===== config.mk =====
export PLATFORM = asap7
export DESIGN_NAME = hazard_fwd_unit
export DESIGN_NICKNAME = d
export VERILOG_FILES = /design/src/rtl/hfu_pkg.sv /design/src/rtl/hfu_match.sv /design/src/rtl/hazard_fwd_unit.sv
export SDC_FILE = /design/constraint.sdc
export NUM_CORES = 1
export LEC_CHECK = 0
export ABC_AREA = 1
export BUFFER_PORTS_ARGS = -buffer_cell BUFx4_ASAP7_75t_R
export CAP_MARGIN = 10
export CORE_AREA = 1 1 9.5 9.7
export CORNER = BC
export DETAILED_ROUTE_END_ITERATION = 10
export DIE_AREA = 0 0 10.5 10.7
export MAX_ROUTING_LAYER = M5
export PLACE_DENSITY = 0.78
export RECOVER_POWER = 100
export SYNTH_ARGS = -nofsm -noshare
export SYNTH_HDL_FRONTEND = slang
export SYNTH_SLANG_ARGS = --single-unit

===== constraint.sdc =====
# times in ps, capacitances in fF
create_clock -name clk -period 380 [get_ports clk]
set_input_delay 76 -clock clk [delete_from_list [all_inputs] [get_ports clk]]
set_output_delay 76 -clock clk [all_outputs]
set_load 5 [all_outputs]

===== src/rtl/hfu_pkg.sv =====
// Shared sizing defaults and pipeline tag types for the hazard/forwarding unit.
package hfu_pkg;

  localparam int DATA_W     = 16;
  localparam int RA_W       = 3;
  localparam int DEPTH      = 3;
  localparam int NOFWD_ADDR = 7;

  // rd field is sized for the widest supported register address; narrower addresses are zero-extended.
  localparam int RA_MAX = 8;

  typedef struct packed {
    logic              valid;
    logic [RA_MAX-1:0] rd;
    logic              we;
  } hfu_entry_t;

  localparam hfu_entry_t ENTRY_BUBBLE = '{valid: 1'b0, rd: 8'h00, we: 1'b0};

  function automatic logic entry_hits(input hfu_entry_t e, input logic [RA_MAX-1:0] addr);
    return e.valid & e.we & (e.rd == addr);
  endfunction

endpackage


===== src/rtl/hfu_match.sv =====
// Per-source producer match: youngest matching stage wins, then forward or stall.
// Forwarding is compiled in only when HFU_FWD_EN is defined.
module hfu_match
  import hfu_pkg::*;
#(
  parameter int DATA_W     = hfu_pkg::DATA_W,
  parameter int RA_W       = hfu_pkg::RA_W,
  parameter int DEPTH      = hfu_pkg::DEPTH,
  parameter int NOFWD_ADDR = hfu_pkg::NOFWD_ADDR
) (
  input  hfu_entry_t [DEPTH-1:0]        entries,
  input  logic [RA_W-1:0]               src_addr,
  input  logic                          src_used,
  input  logic [DATA_W-1:0]             src_regdata,
  input  logic [DEPTH*DATA_W-1:0]       stg_data,
  input  logic [DEPTH-1:0]              stg_data_ok,
  output logic [DATA_W-1:0]             opr,
  output logic                          hit,
  output logic                          stall_req
);

  localparam logic [RA_W-1:0] NOFWD = RA_W'(NOFWD_ADDR);

  logic              eligible_s;
  logic              found_s;
  logic              win_ok_s;
  logic [DATA_W-1:0] win_data_s;

  assign eligible_s = src_used & (src_addr != NOFWD);

  // Scan oldest to youngest so the youngest matching stage is the one left standing.
  always_comb begin
    found_s    = 1'b0;
    win_ok_s   = 1'b0;
    win_data_s = '0;
    for (int i = DEPTH - 1; i >= 0; i--) begin
      if (eligible_s && entry_hits(entries[i], RA_MAX'(src_addr))) begin
        found_s    = 1'b1;
        win_ok_s   = stg_data_ok[i];
        win_data_s = stg_data[i*DATA_W +: DATA_W];
      end else begin
        found_s    = found_s;
      end
    end
  end

`ifdef HFU_FWD_EN
  assign hit       = found_s & win_ok_s;
  assign stall_req = found_s & ~win_ok_s;
  assign opr       = hit ? win_data_s : src_regdata;
`else
  logic unused_s;
  assign unused_s  = ^{win_ok_s, win_data_s};
  assign hit       = 1'b0;
  assign stall_req = found_s;
  assign opr       = src_regdata;
`endif

endmodule


===== src/rtl/hazard_fwd_unit.sv =====
// Producer-tag pipeline with operand forwarding / interlock and a saturating stall counter.
// Define HFU_FWD_EN to enable forwarding; otherwise every dependency stalls.
module hazard_fwd_unit
  import hfu_pkg::*;
#(
  parameter int DATA_W     = hfu_pkg::DATA_W,
  parameter int RA_W       = hfu_pkg::RA_W,
  parameter int DEPTH      = hfu_pkg::DEPTH,
  parameter int NOFWD_ADDR = hfu_pkg::NOFWD_ADDR
) (
  input  logic                    clk,
  input  logic                    resetn,
  input  logic                    issue_valid,
  input  logic [RA_W-1:0]         issue_rd,
  input  logic                    issue_we,
  input  logic                    flush,
  input  logic [RA_W-1:0]         src1_addr,
  input  logic [RA_W-1:0]         src2_addr,
  input  logic                    src1_used,
  input  logic                    src2_used,
  input  logic [DATA_W-1:0]       src1_regdata,
  input  logic [DATA_W-1:0]       src2_regdata,
  input  logic [DEPTH*DATA_W-1:0] stg_data,
  input  logic [DEPTH-1:0]        stg_data_ok,
  output logic [DATA_W-1:0]       opr1,
  output logic [DATA_W-1:0]       opr2,
  output logic                    fwd1_hit,
  output logic                    fwd2_hit,
  output logic                    stall,
  output logic [15:0]             stall_cnt
);

  hfu_entry_t [DEPTH-1:0] entries_q;
  hfu_entry_t [DEPTH-1:0] entries_d;
  logic [15:0]            stall_cnt_q;
  logic [15:0]            stall_cnt_d;
  logic                   stall1_s;
  logic                   stall2_s;
  logic                   stall_s;

  hfu_match #(.DATA_W(DATA_W), .RA_W(RA_W), .DEPTH(DEPTH), .NOFWD_ADDR(NOFWD_ADDR)) u_match1 (
    .entries     (entries_q),
    .src_addr    (src1_addr),
    .src_used    (src1_used),
    .src_regdata (src1_regdata),
    .stg_data    (stg_data),
    .stg_data_ok (stg_data_ok),
    .opr         (opr1),
    .hit         (fwd1_hit),
    .stall_req   (stall1_s)
  );

  hfu_match #(.DATA_W(DATA_W), .RA_W(RA_W), .DEPTH(DEPTH), .NOFWD_ADDR(NOFWD_ADDR)) u_match2 (
    .entries     (entries_q),
    .src_addr    (src2_addr),
    .src_used    (src2_used),
    .src_regdata (src2_regdata),
    .stg_data    (stg_data),
    .stg_data_ok (stg_data_ok),
    .opr         (opr2),
    .hit         (fwd2_hit),
    .stall_req   (stall2_s)
  );

  assign stall_s   = stall1_s | stall2_s;
  assign stall     = stall_s;
  assign stall_cnt = stall_cnt_q;

  // Older tags always advance; stage 0 takes the issue only when neither stalled nor flushed.
  always_comb begin
    entries_d = entries_q;
    for (int i = 1; i < DEPTH; i++) begin
      entries_d[i] = entries_q[i-1];
    end
    if (issue_valid && !stall_s && !flush) begin
      entries_d[0] = '{valid: 1'b1, rd: RA_MAX'(issue_rd), we: issue_we};
    end else begin
      entries_d[0] = ENTRY_BUBBLE;
    end
  end

  // Saturating count of stalled cycles.
  always_comb begin
    if (stall_s && (stall_cnt_q != 16'hFFFF)) begin
      stall_cnt_d = stall_cnt_q + 16'd1;
    end else begin
      stall_cnt_d = stall_cnt_q;
    end
  end

  // State registers.
  always_ff @(posedge clk or negedge resetn) begin
    if (!resetn) begin
      entries_q   <= '0;
      stall_cnt_q <= 16'h0000;
    end else begin
      entries_q   <= entries_d;
      stall_cnt_q <= stall_cnt_d;
    end
  end

endmodule

===== asap7_excerpts/config.mk =====
# From asap7/config.mk (excerpt)
# The design's config.mk overrides what is set with ?=.
export DONT_USE_CELLS          = *x1p*_ASAP7* *xp*_ASAP7*
export DONT_USE_CELLS          += SDF* ICG*
export IO_PLACER_H             ?= M4
export IO_PLACER_V             ?= M5
export MIN_ROUTING_LAYER       ?= M2
export MIN_CLK_ROUTING_LAYER   ?= M4
export MAX_ROUTING_LAYER       ?= M7

===== asap7_excerpts/tech.lef =====
# From asap7/lef/asap7_tech_1x_201209.lef (excerpt)
LAYER M2
  TYPE ROUTING ;
  DIRECTION HORIZONTAL ;
  WIDTH 0.018 ;
  PITCH 0.045 0.036 ;
END M2
LAYER M3
  TYPE ROUTING ;
  DIRECTION VERTICAL ;
  PITCH 0.036 ;
  WIDTH 0.018 ;
END M3
LAYER M4
  TYPE ROUTING ;
  DIRECTION HORIZONTAL ;
  PITCH 0.048 ;
  WIDTH 0.024 ;
END M4
LAYER M5
  TYPE ROUTING ;
  DIRECTION VERTICAL ;
  PITCH 0.048 ;
  WIDTH 0.024 ;
END M5
LAYER M6
  TYPE ROUTING ;
  DIRECTION HORIZONTAL ;
  PITCH 0.064 ;
  WIDTH 0.032 ;
END M6
LAYER M7
  TYPE ROUTING ;
  DIRECTION VERTICAL ;
  PITCH 0.064 ;
  WIDTH 0.032 ;
  TYPE ROUTING ;
  DIRECTION VERTICAL ;
END M7
# From asap7/lef/asap7sc7p5t_28_R_1x_220121a.lef (excerpt)
SITE asap7sc7p5t
  CLASS CORE ;
  SIZE 0.054 BY 0.270 ;
END asap7sc7p5t

===== asap7_excerpts/setRC.tcl =====
# From asap7/setRC.tcl (excerpt)
# Resistance in kohm and capacitance in fF, per um of wire. Final timing uses extracted values instead.
set_layer_rc -layer M2 -resistance 4.62311E-02 -capacitance 1.84542E-01
set_layer_rc -layer M3 -resistance 3.63251E-02 -capacitance 1.53955E-01
set_layer_rc -layer M4 -resistance 2.03083E-02 -capacitance 1.89434E-01
set_layer_rc -layer M5 -resistance 1.93005E-02 -capacitance 1.71593E-01
set_layer_rc -layer M6 -resistance 1.18619E-02 -capacitance 1.76146E-01
set_layer_rc -layer M7 -resistance 1.25311E-02 -capacitance 1.47030E-01
set_wire_rc -signal -resistance 3.23151E-02 -capacitance 1.73323E-01
set_wire_rc -clock -resistance 5.13971E-02 -capacitance 1.44549E-01

===== asap7_excerpts/cells.lib =====
/* Excerpt of the cell library that the flow read, with its values unchanged. Cells: for some kinds
   of gate, the type with the most instances after synthesis (run 1). Some cells of the worst setup
   path after layout (run 1) are included. Delay tables are given for some arcs of that path, cut to
   the rows and columns near its slews and loads. Further tables are examples, with their first few
   index points only. Units and nominal conditions, the same in each file, are given once.
   Everything else is left out. */
/* asap7/lib/NLDM/asap7sc7p5t_INVBUF_RVT_FF_nldm_220122.lib.gz */
library (asap7sc7p5t_INVBUF_RVT_FF_nldm_211120) {
  delay_model : table_lookup;
  capacitive_load_unit (1,ff);
  leakage_power_unit : "1pW";
  time_unit : "1ps";
  voltage_unit : "1V";
  nom_temperature : 0;
  nom_voltage : 0.77;
  operating_conditions (PVT_0P77V_0C) {
    process : 1;
    temperature : 0;
    voltage : 0.77;
  }
  lu_table_template (delay_template_7x7_x1) {
    variable_1 : input_net_transition;
    variable_2 : total_output_net_capacitance;
  }
  cell (BUFx2_ASAP7_75t_R) {
    area : 0.0729;
    leakage_power () {
      value : 86.9786;
    }
    pin (Y) {
      direction : output;
      function : "A";
    }
    pin (A) {
      direction : input;
      capacitance : 0.577042;
    }
  }
  cell (BUFx4_ASAP7_75t_R) {
    area : 0.10206;
    pin (Y) {
      direction : output;
      function : "A";
      timing () {
        related_pin : "A";
        timing_sense : positive_unate;
        timing_type : combinational;
        cell_fall (delay_template_7x7_x1) {
          index_1 ("5, 10");
          index_2 ("2.88, 5.76");
          values ( \
            "18.9473, 21.5124", \
            "20.4529, 23.065" \
          );
        }
      }
    }
    pin (A) {
      direction : input;
      capacitance : 0.581966;
    }
  }
  cell (INVx1_ASAP7_75t_R) {
    area : 0.04374;
    leakage_power () {
      value : 32.6162;
    }
    pin (Y) {
      direction : output;
      function : "!A";
    }
    pin (A) {
      direction : input;
      capacitance : 0.683716;
    }
  }
}
/* asap7/lib/NLDM/asap7sc7p5t_OA_RVT_FF_nldm_211120.lib.gz */
library (asap7sc7p5t_OA_RVT_FF_nldm_211120) {
  lu_table_template (delay_template_7x7_x1) {
    variable_1 : input_net_transition;
    variable_2 : total_output_net_capacitance;
  }
  cell (OAI21x1_ASAP7_75t_R) {
    area : 0.11664;
    leakage_power () {
      value : 91.5746;
    }
    pin (Y) {
      direction : output;
      function : "(!A1 * !A2) + (!B)";
      timing () {
        related_pin : "A2";
        timing_sense : negative_unate;
        timing_type : combinational;
        cell_fall (delay_template_7x7_x1) {
          index_1 ("10, 20");
          index_2 ("0.72, 1.44");
          values ( \
            "7.03989, 8.62288", \
            "8.36556, 10.1542" \
          );
        }
      }
    }
    pin (A1) {
      direction : input;
      capacitance : 1.23921;
    }
    pin (A2) {
      direction : input;
      capacitance : 1.07892;
    }
    pin (B) {
      direction : input;
      capacitance : 1.37889;
    }
  }
}
/* asap7/lib/NLDM/asap7sc7p5t_SIMPLE_RVT_FF_nldm_211120.lib.gz */
library (asap7sc7p5t_SIMPLE_RVT_FF_nldm_250407) {
  lu_table_template (delay_template_7x7) {
    variable_1 : input_net_transition;
    variable_2 : total_output_net_capacitance;
  }
  cell (AND3x1_ASAP7_75t_R) {
    area : 0.08748;
    pin (Y) {
      direction : output;
      function : "(A * B * C)";
      timing () {
        related_pin : "C";
        timing_sense : positive_unate;
        timing_type : combinational;
        cell_rise (delay_template_7x7) {
          index_1 ("5, 10, 20");
          index_2 ("0.72, 1.44, 2.88");
          values ( \
            "17.1344, 19.7394, 24.1915", \
            "17.804, 20.4043, 24.8589", \
            "19.0026, 21.6116, 26.0782" \
          );
        }
      }
    }
    pin (A) {
      direction : input;
      capacitance : 0.653322;
    }
    pin (B) {
      direction : input;
      capacitance : 0.612447;
    }
    pin (C) {
      direction : input;
      capacitance : 0.645417;
    }
  }
  cell (NAND2x1_ASAP7_75t_R) {
    area : 0.08748;
    pin (Y) {
      direction : output;
      function : "(!A) + (!B)";
      timing () {
        related_pin : "B";
        timing_sense : negative_unate;
        timing_type : combinational;
        cell_fall (delay_template_7x7) {
          index_1 ("10, 20");
          index_2 ("0.72, 1.44, 2.88");
          values ( \
            "6.2146, 8.04685, 11.0664", \
            "7.52647, 9.95867, 13.8238" \
          );
        }
      }
    }
    pin (A) {
      direction : input;
      capacitance : 1.07898;
    }
    pin (B) {
      direction : input;
      capacitance : 1.08055;
    }
  }
  cell (XOR2x2_ASAP7_75t_R) {
    area : 0.16038;
    cell_leakage_power : 157.72;
    leakage_power () {
      value : 157.72;
    }
    pin (Y) {
      direction : output;
      function : "(A * !B) + (!A * B)";
      timing () {
        related_pin : "A";
        timing_sense : non_unate;
        timing_type : combinational;
        cell_rise (delay_template_7x7) {
          index_1 ("10, 20, 40");
          index_2 ("1.44, 2.88, 5.76");
          values ( \
            "24.9618, 27.5928, 32.0635", \
            "27.5547, 30.1879, 34.6614", \
            "31.3886, 34.001, 38.463" \
          );
        }
      }
    }
    pin (A) {
      direction : input;
      capacitance : 0.995826;
    }
    pin (B) {
      direction : input;
      capacitance : 1.08174;
    }
  }
}
/* asap7/lib/NLDM/asap7sc7p5t_SEQ_RVT_FF_nldm_220123.lib */
library (asap7sc7p5t_SEQ_RVT_FF_nldm_220123) {
  power_lut_template (passive_power_template_7x1) {
    variable_1 : input_transition_time;
  }
  cell (DFFASRHQNx1_ASAP7_75t_R) {
    area : 0.37908;
    leakage_power () {
      value : 190.671;
    }
    pin (QN) {
      direction : output;
      function : "IQN";
    }
    pin (CLK) {
      direction : input;
      capacitance : 0.503152;
      internal_power () {
        when : "(!D * !RESETN * !SETN * !QN)";
        rise_power (passive_power_template_7x1) {
          index_1 ("5, 10");
          values ( \
            "0.3345, 0.32966" \
          );
        }
      }
    }
    pin (D) {
      direction : input;
      capacitance : 0.623429;
    }
    pin (RESETN) {
      direction : input;
      capacitance : 0.802909;
    }
    pin (SETN) {
      direction : input;
      capacitance : 1.16446;
    }
    ff (IQN,IQNN) {
      clear : "!SETN";
      clocked_on : "CLK";
      next_state : "!D";
      preset : "!RESETN";
    }
  }
}

Cells and area after synthesis (run 1), for the excerpt's cell types
cells by type
  cell type                      number  area (sq um)
  BUFx2                          34      2.479
  INVx1                          32      1.400
  DFFASRHQNx1                    31      11.751
  OAI21x1                        30      3.499
  XOR2x2                         23      3.689
  NAND2x1                        19      1.662
  AND3x1                         7       0.612
  types not in the excerpt (19)  62      7.742
  total                          238     32.834

Worst setup path after layout (run 1), arc by arc
With extracted wires. A load is pins plus wire; the timer also models wire resistance, so a delay can differ from the table's value at that load.

launch
  kind = input port to output port
  input arrival = 76.0 ps

arcs
  cell type  timing arc  edge in and out  input wire delay (ps)  input transition (ps)  fanout  load (fF)  cell delay (ps)  arrival at the output (ps)
  BUFx4      A->Y        fall->fall       0.0                    0.2                    5       4.97       19.1             95.2
  XOR2x2     A->Y        fall->rise       0.4                    12.4                   1       0.72       24.3             119.8
  AND3x1     C->Y        rise->rise       0.1                    7.0                    1       1.34       19.6             139.5
  NAND2x1    B->Y        rise->fall       0.2                    12.7                   2       2.00       9.8              149.4
  INVx1      A->Y        fall->rise       0.1                    13.4                   1       1.16       8.7              158.3
  OAI21x1    A2->Y       rise->fall       0.1                    10.7                   1       1.13       8.0              166.4
  NAND2x1    A->Y        fall->rise       0.1                    10.8                   6       7.52       27.4             193.9
  BUFx4      A->Y        rise->rise       0.7                    51.4                   1       5.28       31.8             226.5

end of the path
  arrival time = 227.1 ps
  data required time = 304.0 ps
  setup slack = 76.9 ps

==> results of run 1 <==
## placed cells by master, fill, tap and decap left out, types with 3 or more instances in the layout
master / netlist / layout
INVx1: 32 / 36
DFFASRHQNx1: 31 / 31
TIEHIx1: 1 / 31
BUFx4: 0 / 31
OAI21x1: 30 / 30
XOR2x2: 23 / 23
NAND2x1: 19 / 20
NOR2x1: 17 / 19
AND3x1: 7 / 7
BUFx2: 34 / 6
AOI21x1: 5 / 5
AND4x1: 4 / 4
NAND3x1: 2 / 3
XNOR2x2: 3 / 3
NAND3x2: 4 / 3
AO21x1: 3 / 3
## final timing paths
check                         startpoint       endpoint  slack (ps)
hold reg to reg            entries_d[20]  entries_q[20]          34
setup / recovery            src2_addr[0]          stall          77
max in group asynchronous         resetn  entries_d[13]         307
hold / removal             entries_d[20]  entries_q[20]          34
setup reg to reg            stall_cnt[0]  stall_cnt[10]         128
min in group asynchronous         resetn   stall_cnt[8]          49
## kinds of logic after synthesis
group | Yosys count | share of synthesized area (%)
buffers and inverters | 75 | 14.83
and+or+nand+nor | 65 | 22.74
AOI/OAI and AO/OA | 39 | 13.68
DFF | 31 | 35.79
xor gates and xnor gates | 26 | 12.70
other | 2 | 0.2664
## report_power, final
part           total [mW]  internal (mW)  switching (mW)
Sequential         0.0913         0.0840         0.00731
Combinational      0.0665         0.0316          0.0349
Clock              0.0697         0.0224          0.0474
Total               0.227          0.138          0.0896
## flip-flops by register name (all words and copies together), names as in the netlist
register	cells
entries_d	10
entries_q	5
stall_cnt	16
## layer usage
| layer | global-route usage (%) | wire length (microns) | vias to the layer above |
|---|---|---|---|
| M1 | - | - | 727 |
| M7 | - | 0 | - |
| M6 | - | 0 | 0 |
| M2 | 12.51 | 187 | 979 |
| M3 | 10.65 | 237 | 80 |
| M4 | 2.380 | 37 | 80 |
| M5 | 3.098 | 40 | 0 |
## worst max-delay path: stages
cell     delay (ps)
BUFx4            19
XOR2x2           24
AND3x1           20
NAND2x1          10
INVx1             9
OAI21x1           8
NAND2x1          27
BUFx4            32
## area by class of cell
| class | instances | area, sq um | share of cell area, % |
|---|---|---|---|
| tie cells | 33 | 1.443 | 3.962 |
| multi-input cells | 130 | 15.82 | 43.42 |
| well taps | 62 | 1.808 | 4.962 |
| repair buffers | 32 | 3.237 | 8.884 |
| flip-flops and latches | 31 | 11.75 | 32.25 |
| inverters | 38 | 1.779 | 4.882 |
| clock buffers | 5 | 0.3645 | 1.000 |
| clock inverters | 3 | 0.2333 | 0.6403 |
## stage by stage
| step | hold slack, ps | utilization (%) |
|---|---|---|
| after floorplan | 34.38 | - |
| after global placement | 34.68 | 51.39 |
| after detailed placement | 35.48 | 51.39 |
| after CTS | 35.19 | 52.23 |
| after global routing | 36.49 | 51.67 |
| final | 34.37 | 51.67 |
==> metrics.md, run 1 <==
| Metric | Value |
|---|---|
| Status | finished, final reports clean |
| DRT Wirelength | 503 microns |
| Yosys top cell area share | 35.79% |
| Avg Vias per Cell | 5.587 |
| List of most frequent post-synthesis cells | 34 x BUFx2, 32 x INVx1, 31 x DFFASRHQNx1 |
| # setup viols final | 0 |
| Synth area leader | DFFASRHQNx1 |
| P&R area growth vs syn | 10.97% |
| Placed cells | 326 |
| CP Launch Type | input pin |
| Hold path cells | 1 |
| Syn Std Cell Area | 32.83 sq um |
| Distinct cells, synth | 26 |
| Maxcap violations | 0 |
| Placed instance area | 36.23 sq um |
| Grt ovf | 0 |
| Gpl congestion | 0.5693 |
| CP Class | in -> out |
| H-Tree Depth | 2 |
| Mean post-synth cell area | 0.1380 sq um |
| Root buffer cell | BUFx2 |
| RSZ-0062 raised after global routing | false |
| Yosys reg bits | 31 |
| Layout cell share with drive strength beyond 1 | 29.41% |
| Min cycle time layout | 303.1 ps |
| Rows | 31 |
| WL per Instance | 1.506 microns |
| Post-CTS setup buffers | 0 |
| Peak supply drop | 0.001747 V |
| Gr usage total | 7.557% |
| # DRC | 0 |
| Cells after Synth | 238 |
| Vias | 1866 |
| Hold WC Path Type | reg -> reg |
| CP required | 304 ps |
| Starting Density | 46.57% |
| CTS tree | built |
| Diode count | 0 |
| Yosys warning count | 1 |
| First-pass GRT wire length | 828 microns |
| CTS Sinks | 31 |
| Total Nets Final | 370 |
| DRT iter0 DRCs | 32 |
| # IOs | 150 |
| Period Utilization, post-route | 79.77% |
| Power per cell area | 6243 nW/um^2 |
| # fillers | 372 |
| Die outline height | 10.70 microns |
| Top cells by area, synth | DFFASRHQNx1 36%, XOR2x2 11%, OAI21x1 11% |
| Synth async-reset ratio | 100.0% |
| Clock Tree Buf Depth | 2 |
| Initial DRT Pass Iterations | 4 |
| Clock buffer count from CTS | 5 |
| Final Skew | 3.501 ps |
| Setup crit end kind | primary output |
| R2R depth | 8 |
| Peak fanout along the critical path | 6 |
| Post-cts sizing count | 0 |
| Slew headroom | 51.69% |
| Leak | 18.83 nW |
| Worst-Margin Slew | 154.6 ps |
| Worst path arrival time | 227 ps |
| Most common cell in the netlist | BUFx2 |
| F_max | 3299 MHz |
| Die area | 112.4 sq um |
| Pin count of the biggest net entering global routing | 32 |
| Final hold vios | 0 |
| Ys flop type | DFFASRHQNx1 |
| Vias in the first global route | 1802 |
| Max Transition Viols Final | 0 |
| Post-DP HPWL | 404 microns |
| Power, Total | 227.5 uW |
| # port buffers | 32 |
| Finished Layout Cells | 334 |
| Post-synthesis sequential area ratio | 35.79% |
| Setup TNS | 0 ps |
| Pre-CTS setup slack | 86.48 ps |
| Final setup margin | 76.86 ps |
| CTS clk-pin slew, worst paths | 24 ps |
| Hold buffer count at cts | 0 |
| Total core area | 70.51 sq um |
| Design Area, Final | 36.44 sq um |
| Die width | 10.50 microns |
| ANT nets after route | 0 |
| Clock latency on the worst-skew pair | 38 ps |
Note: power is estimated with default switching activity, not from simulation.
==> run 2, diff against run 1 <==
--- a/config.mk
+++ b/config.mk
@@ -5,15 +5,15 @@
 export SDC_FILE = /design/constraint.sdc
 export NUM_CORES = 1
 export LEC_CHECK = 0
-export ABC_AREA = 1
+export ABC_AREA = 0
 export BUFFER_PORTS_ARGS = -buffer_cell BUFx4_ASAP7_75t_R
 export CAP_MARGIN = 10
-export CORE_AREA = 1 1 9.5 9.7
+export CORE_AREA = 1 1 9.4 9.6
 export CORNER = BC
 export DETAILED_ROUTE_END_ITERATION = 10
-export DIE_AREA = 0 0 10.5 10.7
+export DIE_AREA = 0 0 10.4 10.6
 export MAX_ROUTING_LAYER = M5
-export PLACE_DENSITY = 0.78
+export PLACE_DENSITY = 0.72
 export RECOVER_POWER = 100
 export SYNTH_ARGS = -nofsm -noshare
 export SYNTH_HDL_FRONTEND = slang
==> constraint.sdc (replaced) <==
# times in ps, capacitances in fF
create_clock -name clk -period 270 [get_ports clk]
set_input_delay 54 -clock clk [delete_from_list [all_inputs] [get_ports clk]]
set_output_delay 54 -clock clk [all_outputs]
set_load 5 [all_outputs]
==> run 2 against run 1 <==
Combinational power is 25% higher. Clock skew is 1.0 ps lower. Via count is 19% lower. Flip-flop and latch count stayed put. Area after synthesis is 21% lower. Critical endpoint unchanged.
==> metrics.md, run 2 <==
| Metric | Value |
|---|---|
| Die width | 10.40 microns |
| Min cycle time layout | 260.5 ps |
| Top Metal Used | M5 |
| Worst setup path start | entries_d[11] |
| # IOs | 150 |
| Sw Share | 31.58% |
| Post-DP HPWL | 321.7 microns |
| Commonest non-fill, non-tap cell in the layout | INVx1 |
| Peak fanout along the critical path | 5 |
| Slowest CP cell | DFFASRHQNx1 |
| M2 WL | 133 microns |
| Worst path arrival time | 207 ps |
| CP Launch Type | flip-flop |
| Slew headroom | 68.43% |
| Crit path max-delay family | flip-flops |
| Internal | 238.7 uW |
| Max Transition Viols Final | 0 |
| M4 Wirelength | 33 microns |
| Root buffer cell | BUFx2 |
| Gr usage total | 6.015% |
| F_max | 3839 MHz |
| ANT nets after route | 0 |
| CTS clk-pin slew, worst paths | 20 ps |
| Layout cell share with drive strength beyond 1 | 35.78% |
| M3 WL | 191 microns |
| Leak | 16.61 nW |
| R2R depth | 6 |
| Hold WC Path Type | in -> reg |
| Critical path endpoint | stall |
| H-Tree Depth | 2 |
| Period Utilization, post-route | 96.49% |
| CP required | 216 ps |
| Worst r2r src | stall_cnt[0] |
| Die outline height | 10.60 microns |
| Cells after Synth | 182 |
| Rows | 31 |
| Final hold slack | 30.99 ps |
| Starting Density | 37.17% |
| Syn Std Cell Area | 26.04 sq um |
| Maxcap violations | 0 |
| Psw | 110.2 uW |
| Ys flop type | DFFASRHQNx1 |
| List of most frequent post-synthesis cells | 34 x BUFx2, 32 x INVx1, 31 x DFFASRHQNx1 |
| Commonest cells after routing, fill and taps aside | 32 x INVx1, 31 x DFFASRHQNx1, 31 x TIEHIx1, 31 x BUFx4, 18 x XOR2x2 |
| Total Nets Final | 317 |
| Yosys reg bits | 31 |
| Logic pwr share | 23.8% |
| Post-synthesis sequential area ratio | 45.13% |
| First-pass GRT wire length | 642 microns |
| Worst path depth | 5 |
| Yosys top cell area share | 45.13% |
| Peak supply drop | 0.002536 V |
| CTS Sinks | 31 |
| Yosys warning count | 1 |
| Final hold vios | 0 |
| Post-CTS setup buffers | 0 |
| CTS tree | built |
| Crit path cell chain | XOR2x2 > AND4x1 > OA31x2 > OR2x6 > BUFx4 |
| Final Skew | 2.476 ps |
| Post-Route Utilization | 43.66% |
| Worst-Margin Slew | 101.0 ps |
| Synth async-reset ratio | 100.0% |
| Clock buffer count from CTS | 5 |
| WP buf/inv | 1 |
| Max reg flops | 16 |
| CP Class | reg -> out |
| Vias in the first global route | 1460 |
| Top cells by area, synth | DFFASRHQNx1 45%, XOR2x2 11%, BUFx2 9.5% |
| DRT iter0 DRCs | 19 |
| P&R area growth vs syn | 17.47% |
| RSZ-0062 raised after global routing | false |
| Max stage delay on crit path | 52 ps |
| Clk pwr share | 35.0% |
| Vias | 1509 |
| Gpl congestion | 0.5754 |
| WL per Instance | 1.407 microns |
| # setup viols final | 0 |
| Synth area leader | DFFASRHQNx1 |
| DRT Wirelength | 394 microns |
| Diode count | 0 |
| Clock latency on the worst-skew pair | 36 ps |
| Setup TNS | 0 ps |
| # DRC | 0 |
| Initial DRT Pass Iterations | 3 |
| # port buffers | 32 |
| Distinct cells, synth | 25 |
| Mean post-synth cell area | 0.1431 sq um |
| Most common cell in the netlist | BUFx2 |
| Reg power frac | 41.2% |
| Total core area | 70.06 sq um |
| Die area | 110.2 sq um |
| Setup crit end kind | primary output |
| Setup slack, reg-to-reg | 28 ps |
| Clock Tree Buf Depth | 2 |
| Grt ovf | 0 |
| Power per cell area | 11410 nW/um^2 |
| Avg Vias per Cell | 5.389 |
| Status | finished, final reports clean |
| Worst flop-to-flop path endpoint | stall_cnt[0] |
| Pin count of the biggest net entering global routing | 32 |
==> run 2: cell types whose count changed after synthesis, moves of 4 or more <==
cell,before,now
NOR2x2,4,0
XOR2x2,23,18
NAND2x1,19,0
NOR2x1,17,12
NAND3x2,4,0
INVx2,5,0
OAI21x1,30,0
==> run 2: worst reg2reg max path, delay by kind of cell (launching register included) <==
family / cells / stage delay (ps)
AO/OA/AOI/OAI: 1 / 26
AND/OR/NAND/NOR: 3 / 99
buffers and inverters: 1 / 28
flip-flops: 1 / 55
XOR/XNOR: 1 / 22
==> run 2: cell families after synthesis <==
family / synth area share (%)
AOI/OAI and AO/OA: 5.655
DFF: 45.13
other: 0.3359
and+or+nand+nor: 16.52
buffers and inverters: 16.24
xor gates and xnor gates: 16.13
==> run 2: through the flow <==
step	instance area [sq um]	cells	total power [mW]	setup WS [ps]
3_3_place_gp	29.82	273	0.2299	23.55
6_report	30.59	280	0.3489	9.483
2_1_floorplan	27.40	213	0.2290	49.60
5_1_grt	30.59	280	0.3603	1.875
4_1_cts	30.59	280	0.3517	3.221
3_5_place_dp	29.82	273	0.2310	23.51
==> run 2: layout make-up <==
cell class / instances / area, sq um
clock buffer: 7 / 0.7727
fill: 372 / 39.47
inverter: 32 / 1.400
multi-input combinational: 81 / 10.03
sequential: 31 / 11.75
tap: 62 / 1.808
tie: 33 / 1.443
timing repair buffer: 34 / 3.383
==> run 2: how the worst min path moves through the flow <==
stage,from,endpoint,slack [ps],depth (start not counted)
after floorplan,entries_d[10],entries_d[20],34,1
after global placement,entries_d[20],entries_q[20],35,1
after detailed placement,entries_d[20],entries_q[20],35,1
after CTS,resetn,entries_d[13],26,1
after global routing,issue_rd[2],entries_d[13],30,2
final,flush,entries_d[19],31,2
==> run 2: power by group through the flow <==
stage / sequential (mW) / combinational (mW) / clock [mW]
CTS: 0.144 / 0.0836 / 0.124
global route: 0.144 / 0.0870 / 0.129
global placement: 0.147 / 0.0827 / 0
detailed placement: 0.148 / 0.0835 / 0
finish: 0.144 / 0.0831 / 0.122
floorplan: 0.146 / 0.0828 / 0
==> run 2: routing by layer <==
layer,up-vias,global-route usage (%)
M7,-,-
M4,84,1.814
M3,71,9.556
M6,0,-
M1,563,-
M2,791,8.364
M5,0,2.964
==> run 2: what timing repair did <==
| item | 4_1_cts | 5_1_grt |
|---|---|---|
| hold buffers | 0 | 0 |
| gates resized for setup | 0 | 1 |
| setup endpoints to repair | 0 | 1 |
==> run 3, diff against run 2 <==
--- a/config.mk
+++ b/config.mk
@@ -6,7 +6,7 @@
 export NUM_CORES = 1
 export LEC_CHECK = 0
 export ABC_AREA = 0
-export BUFFER_PORTS_ARGS = -buffer_cell BUFx4_ASAP7_75t_R
+export BUFFER_PORTS_ARGS = -buffer_cell BUFx2_ASAP7_75t_R
 export CAP_MARGIN = 10
 export CORE_AREA = 1 1 9.4 9.6
 export CORNER = BC
==> run 3 against run 2 <==
Core utilization decreased by 1.5 points. Clock skew increased by 0.53 ps. Final cell count unchanged. First-iteration DRC count increased by 58%. Global-route usage decreased by 0.078 points. Flip-flop and latch count unchanged. Setup slack got worse by 0.20 ps. Count of clock-buffer cells in the layout increased by 1. Sequential share of layout area increased by 1.3 points. Largest cell class unchanged. Largest power group unchanged. Highest routed layer unchanged.
==> metrics.md, run 3 (same netlist as run 2, synthesis figures left out) <==
| Metric | Value |
|---|---|
| Maxcap violations | 0 |
| Commonest non-fill, non-tap cell in the layout | BUFx2 |
| Initial DRT Pass Iterations | 2 |
| M4 Wirelength | 36 microns |
| CP required | 216 ps |
| Hold wc startpoint | flush |
| CTS tree | built |
| Hold buffer count at cts | 0 |
| Period Utilization, post-route | 96.56% |
| Hold WC Path Type | in -> reg |
| CTS clk-pin slew, worst paths | 20 ps |
| Vias | 1472 |
| Gpl congestion | 0.5770 |
| Die width | 10.40 microns |
| Leak | 14.93 nW |
| Diode count | 0 |
| H-Tree Depth | 2 |
| Status | finished, final reports clean |
| # setup viols final | 0 |
| Starting Density | 37.17% |
| Vias in the first global route | 1480 |
| CP Class | reg -> out |
| Worst path arrival time | 207 ps |
| Setup TNS | 0 ps |
| Clock Tree Buf Depth | 2 |
| F_max | 3836 MHz |
| Setup crit end kind | primary output |
| Post-DP HPWL | 315.6 microns |
| Post-cts sizing count | 0 |
| DRT Wirelength | 384 microns |
| Peak fanout along the critical path | 5 |
| Root buffer cell | BUFx2 |
| Total core area | 70.06 sq um |
| Commonest cells after routing, fill and taps aside | 38 x BUFx2, 32 x INVx1, 31 x DFFASRHQNx1, 31 x TIEHIx1, 18 x XOR2x2 |
| Slew headroom | 68.80% |
| First-pass GRT wire length | 643 microns |
| Clock latency on the worst-skew pair | 36 ps |
| Placed instance area | 28.80 sq um |
| Die outline height | 10.60 microns |
| Clock buffer count from CTS | 5 |
| RSZ-0062 raised after global routing | false |
| Hold path cells | 2 |
| Power per cell area | 11440 nW/um^2 |
| Gr usage total | 5.936% |
| Final hold vios | 0 |
| P&R area growth vs syn | 13.49% |
| DRT iter0 DRCs | 30 |
| Total Nets Final | 316 |
| CP Launch Type | flip-flop |
| Post-CTS setup buffers | 0 |
| Pin count of the biggest net entering global routing | 32 |
| R2R depth | 6 |
| # port buffers | 32 |
| M3 WL | 179 microns |
| ANT nets after route | 0 |
| Die area | 110.2 sq um |
| Layout cell share with drive strength beyond 1 | 35.78% |
| Design Area, Final | 29.55 sq um |
| Worst setup path start | entries_d[21] |
| Min cycle time layout | 260.7 ps |
| # DRC | 0 |
| Final Skew | 3.003 ps |
| CTS Sinks | 31 |
| Grt ovf | 0 |
| Avg Vias per Cell | 5.257 |
| Worst r2r src | stall_cnt[0] |
| WL per Instance | 1.371 microns |
| Max Transition Viols Final | 0 |
| Max reg flops | 16 |
| Rows | 31 |
| M2 WL | 133 microns |
| Worst-Margin Slew | 99.85 ps |
| Peak supply drop | 0.002138 V |
| # IOs | 150 |
-- run 3: changes by cell type in the layout (fill, tap and decap cells not counted) --
cell,before,now
BUFx12,1,0
BUFx2,8,38
BUFx3,0,1
BUFx4,31,0
BUFx8,1,2
OR2x2,1,2
OR2x6,1,0
-- run 3: area by class of cell --
cell class                      instances  area (sq um)
Sequential cell                        31         11.75
Tie cell                               33         1.443
Multi-Input combinational cell         81         9.944
Fill cell                             365         40.50
Timing Repair Buffer                   33         2.420
Tap cell                               62         1.808
Inverter                               32         1.400
Clock buffer                            8        0.7873
-- run 3: per-stage QoR --
step	power (mW)	cells	hold WS (ps)	setup slack (ps)	util (%)
final	0.3381	280	26.23	9.281	42.19
after global routing	0.3503	280	24.23	1.989	42.19
after CTS	0.3413	280	25.39	5.164	42.23
after floorplan	0.2290	213	34.38	49.60	-
after detailed placement	0.2236	272	35.44	22.88	41.10
after global placement	0.2224	272	34.68	24.10	41.10
-- run 3: metal layers --
layer  vias up  GRT usage, %  part of all wire, %
M5           0         2.771                  8.9
M7           -             -                    0
M2         752         8.583                   35
M4          86         2.141                  9.4
M3          71         8.987                   47
M6           0             -                    0
M1         563             -                    -
-- run 3: where the power goes --
part           switching [mW]  leakage (nW)  internal (mW)
clock network          0.0560         0.565         0.0626
registers              0.0110          3.44          0.133
logic                  0.0432          10.9         0.0323
-- run 3: final timing paths --
path / slack [ps] / end
setup / recovery: 9 / stall
hold / removal: 26 / entries_d[19]
setup reg to reg: 23 / stall_cnt[5]
hold reg to reg: 34 / entries_q[20]
max in group asynchronous: 218 / stall_cnt[5]
min in group asynchronous: 31 / entries_d[23]
-- run 3: worst max-delay path, cell delays in order (launching register included) --
cell and delay, ps:
DFFASRHQNx1 53, XOR2x2 29, AND4x1 23, OA31x2 22, OR2x2 22, BUFx3 20
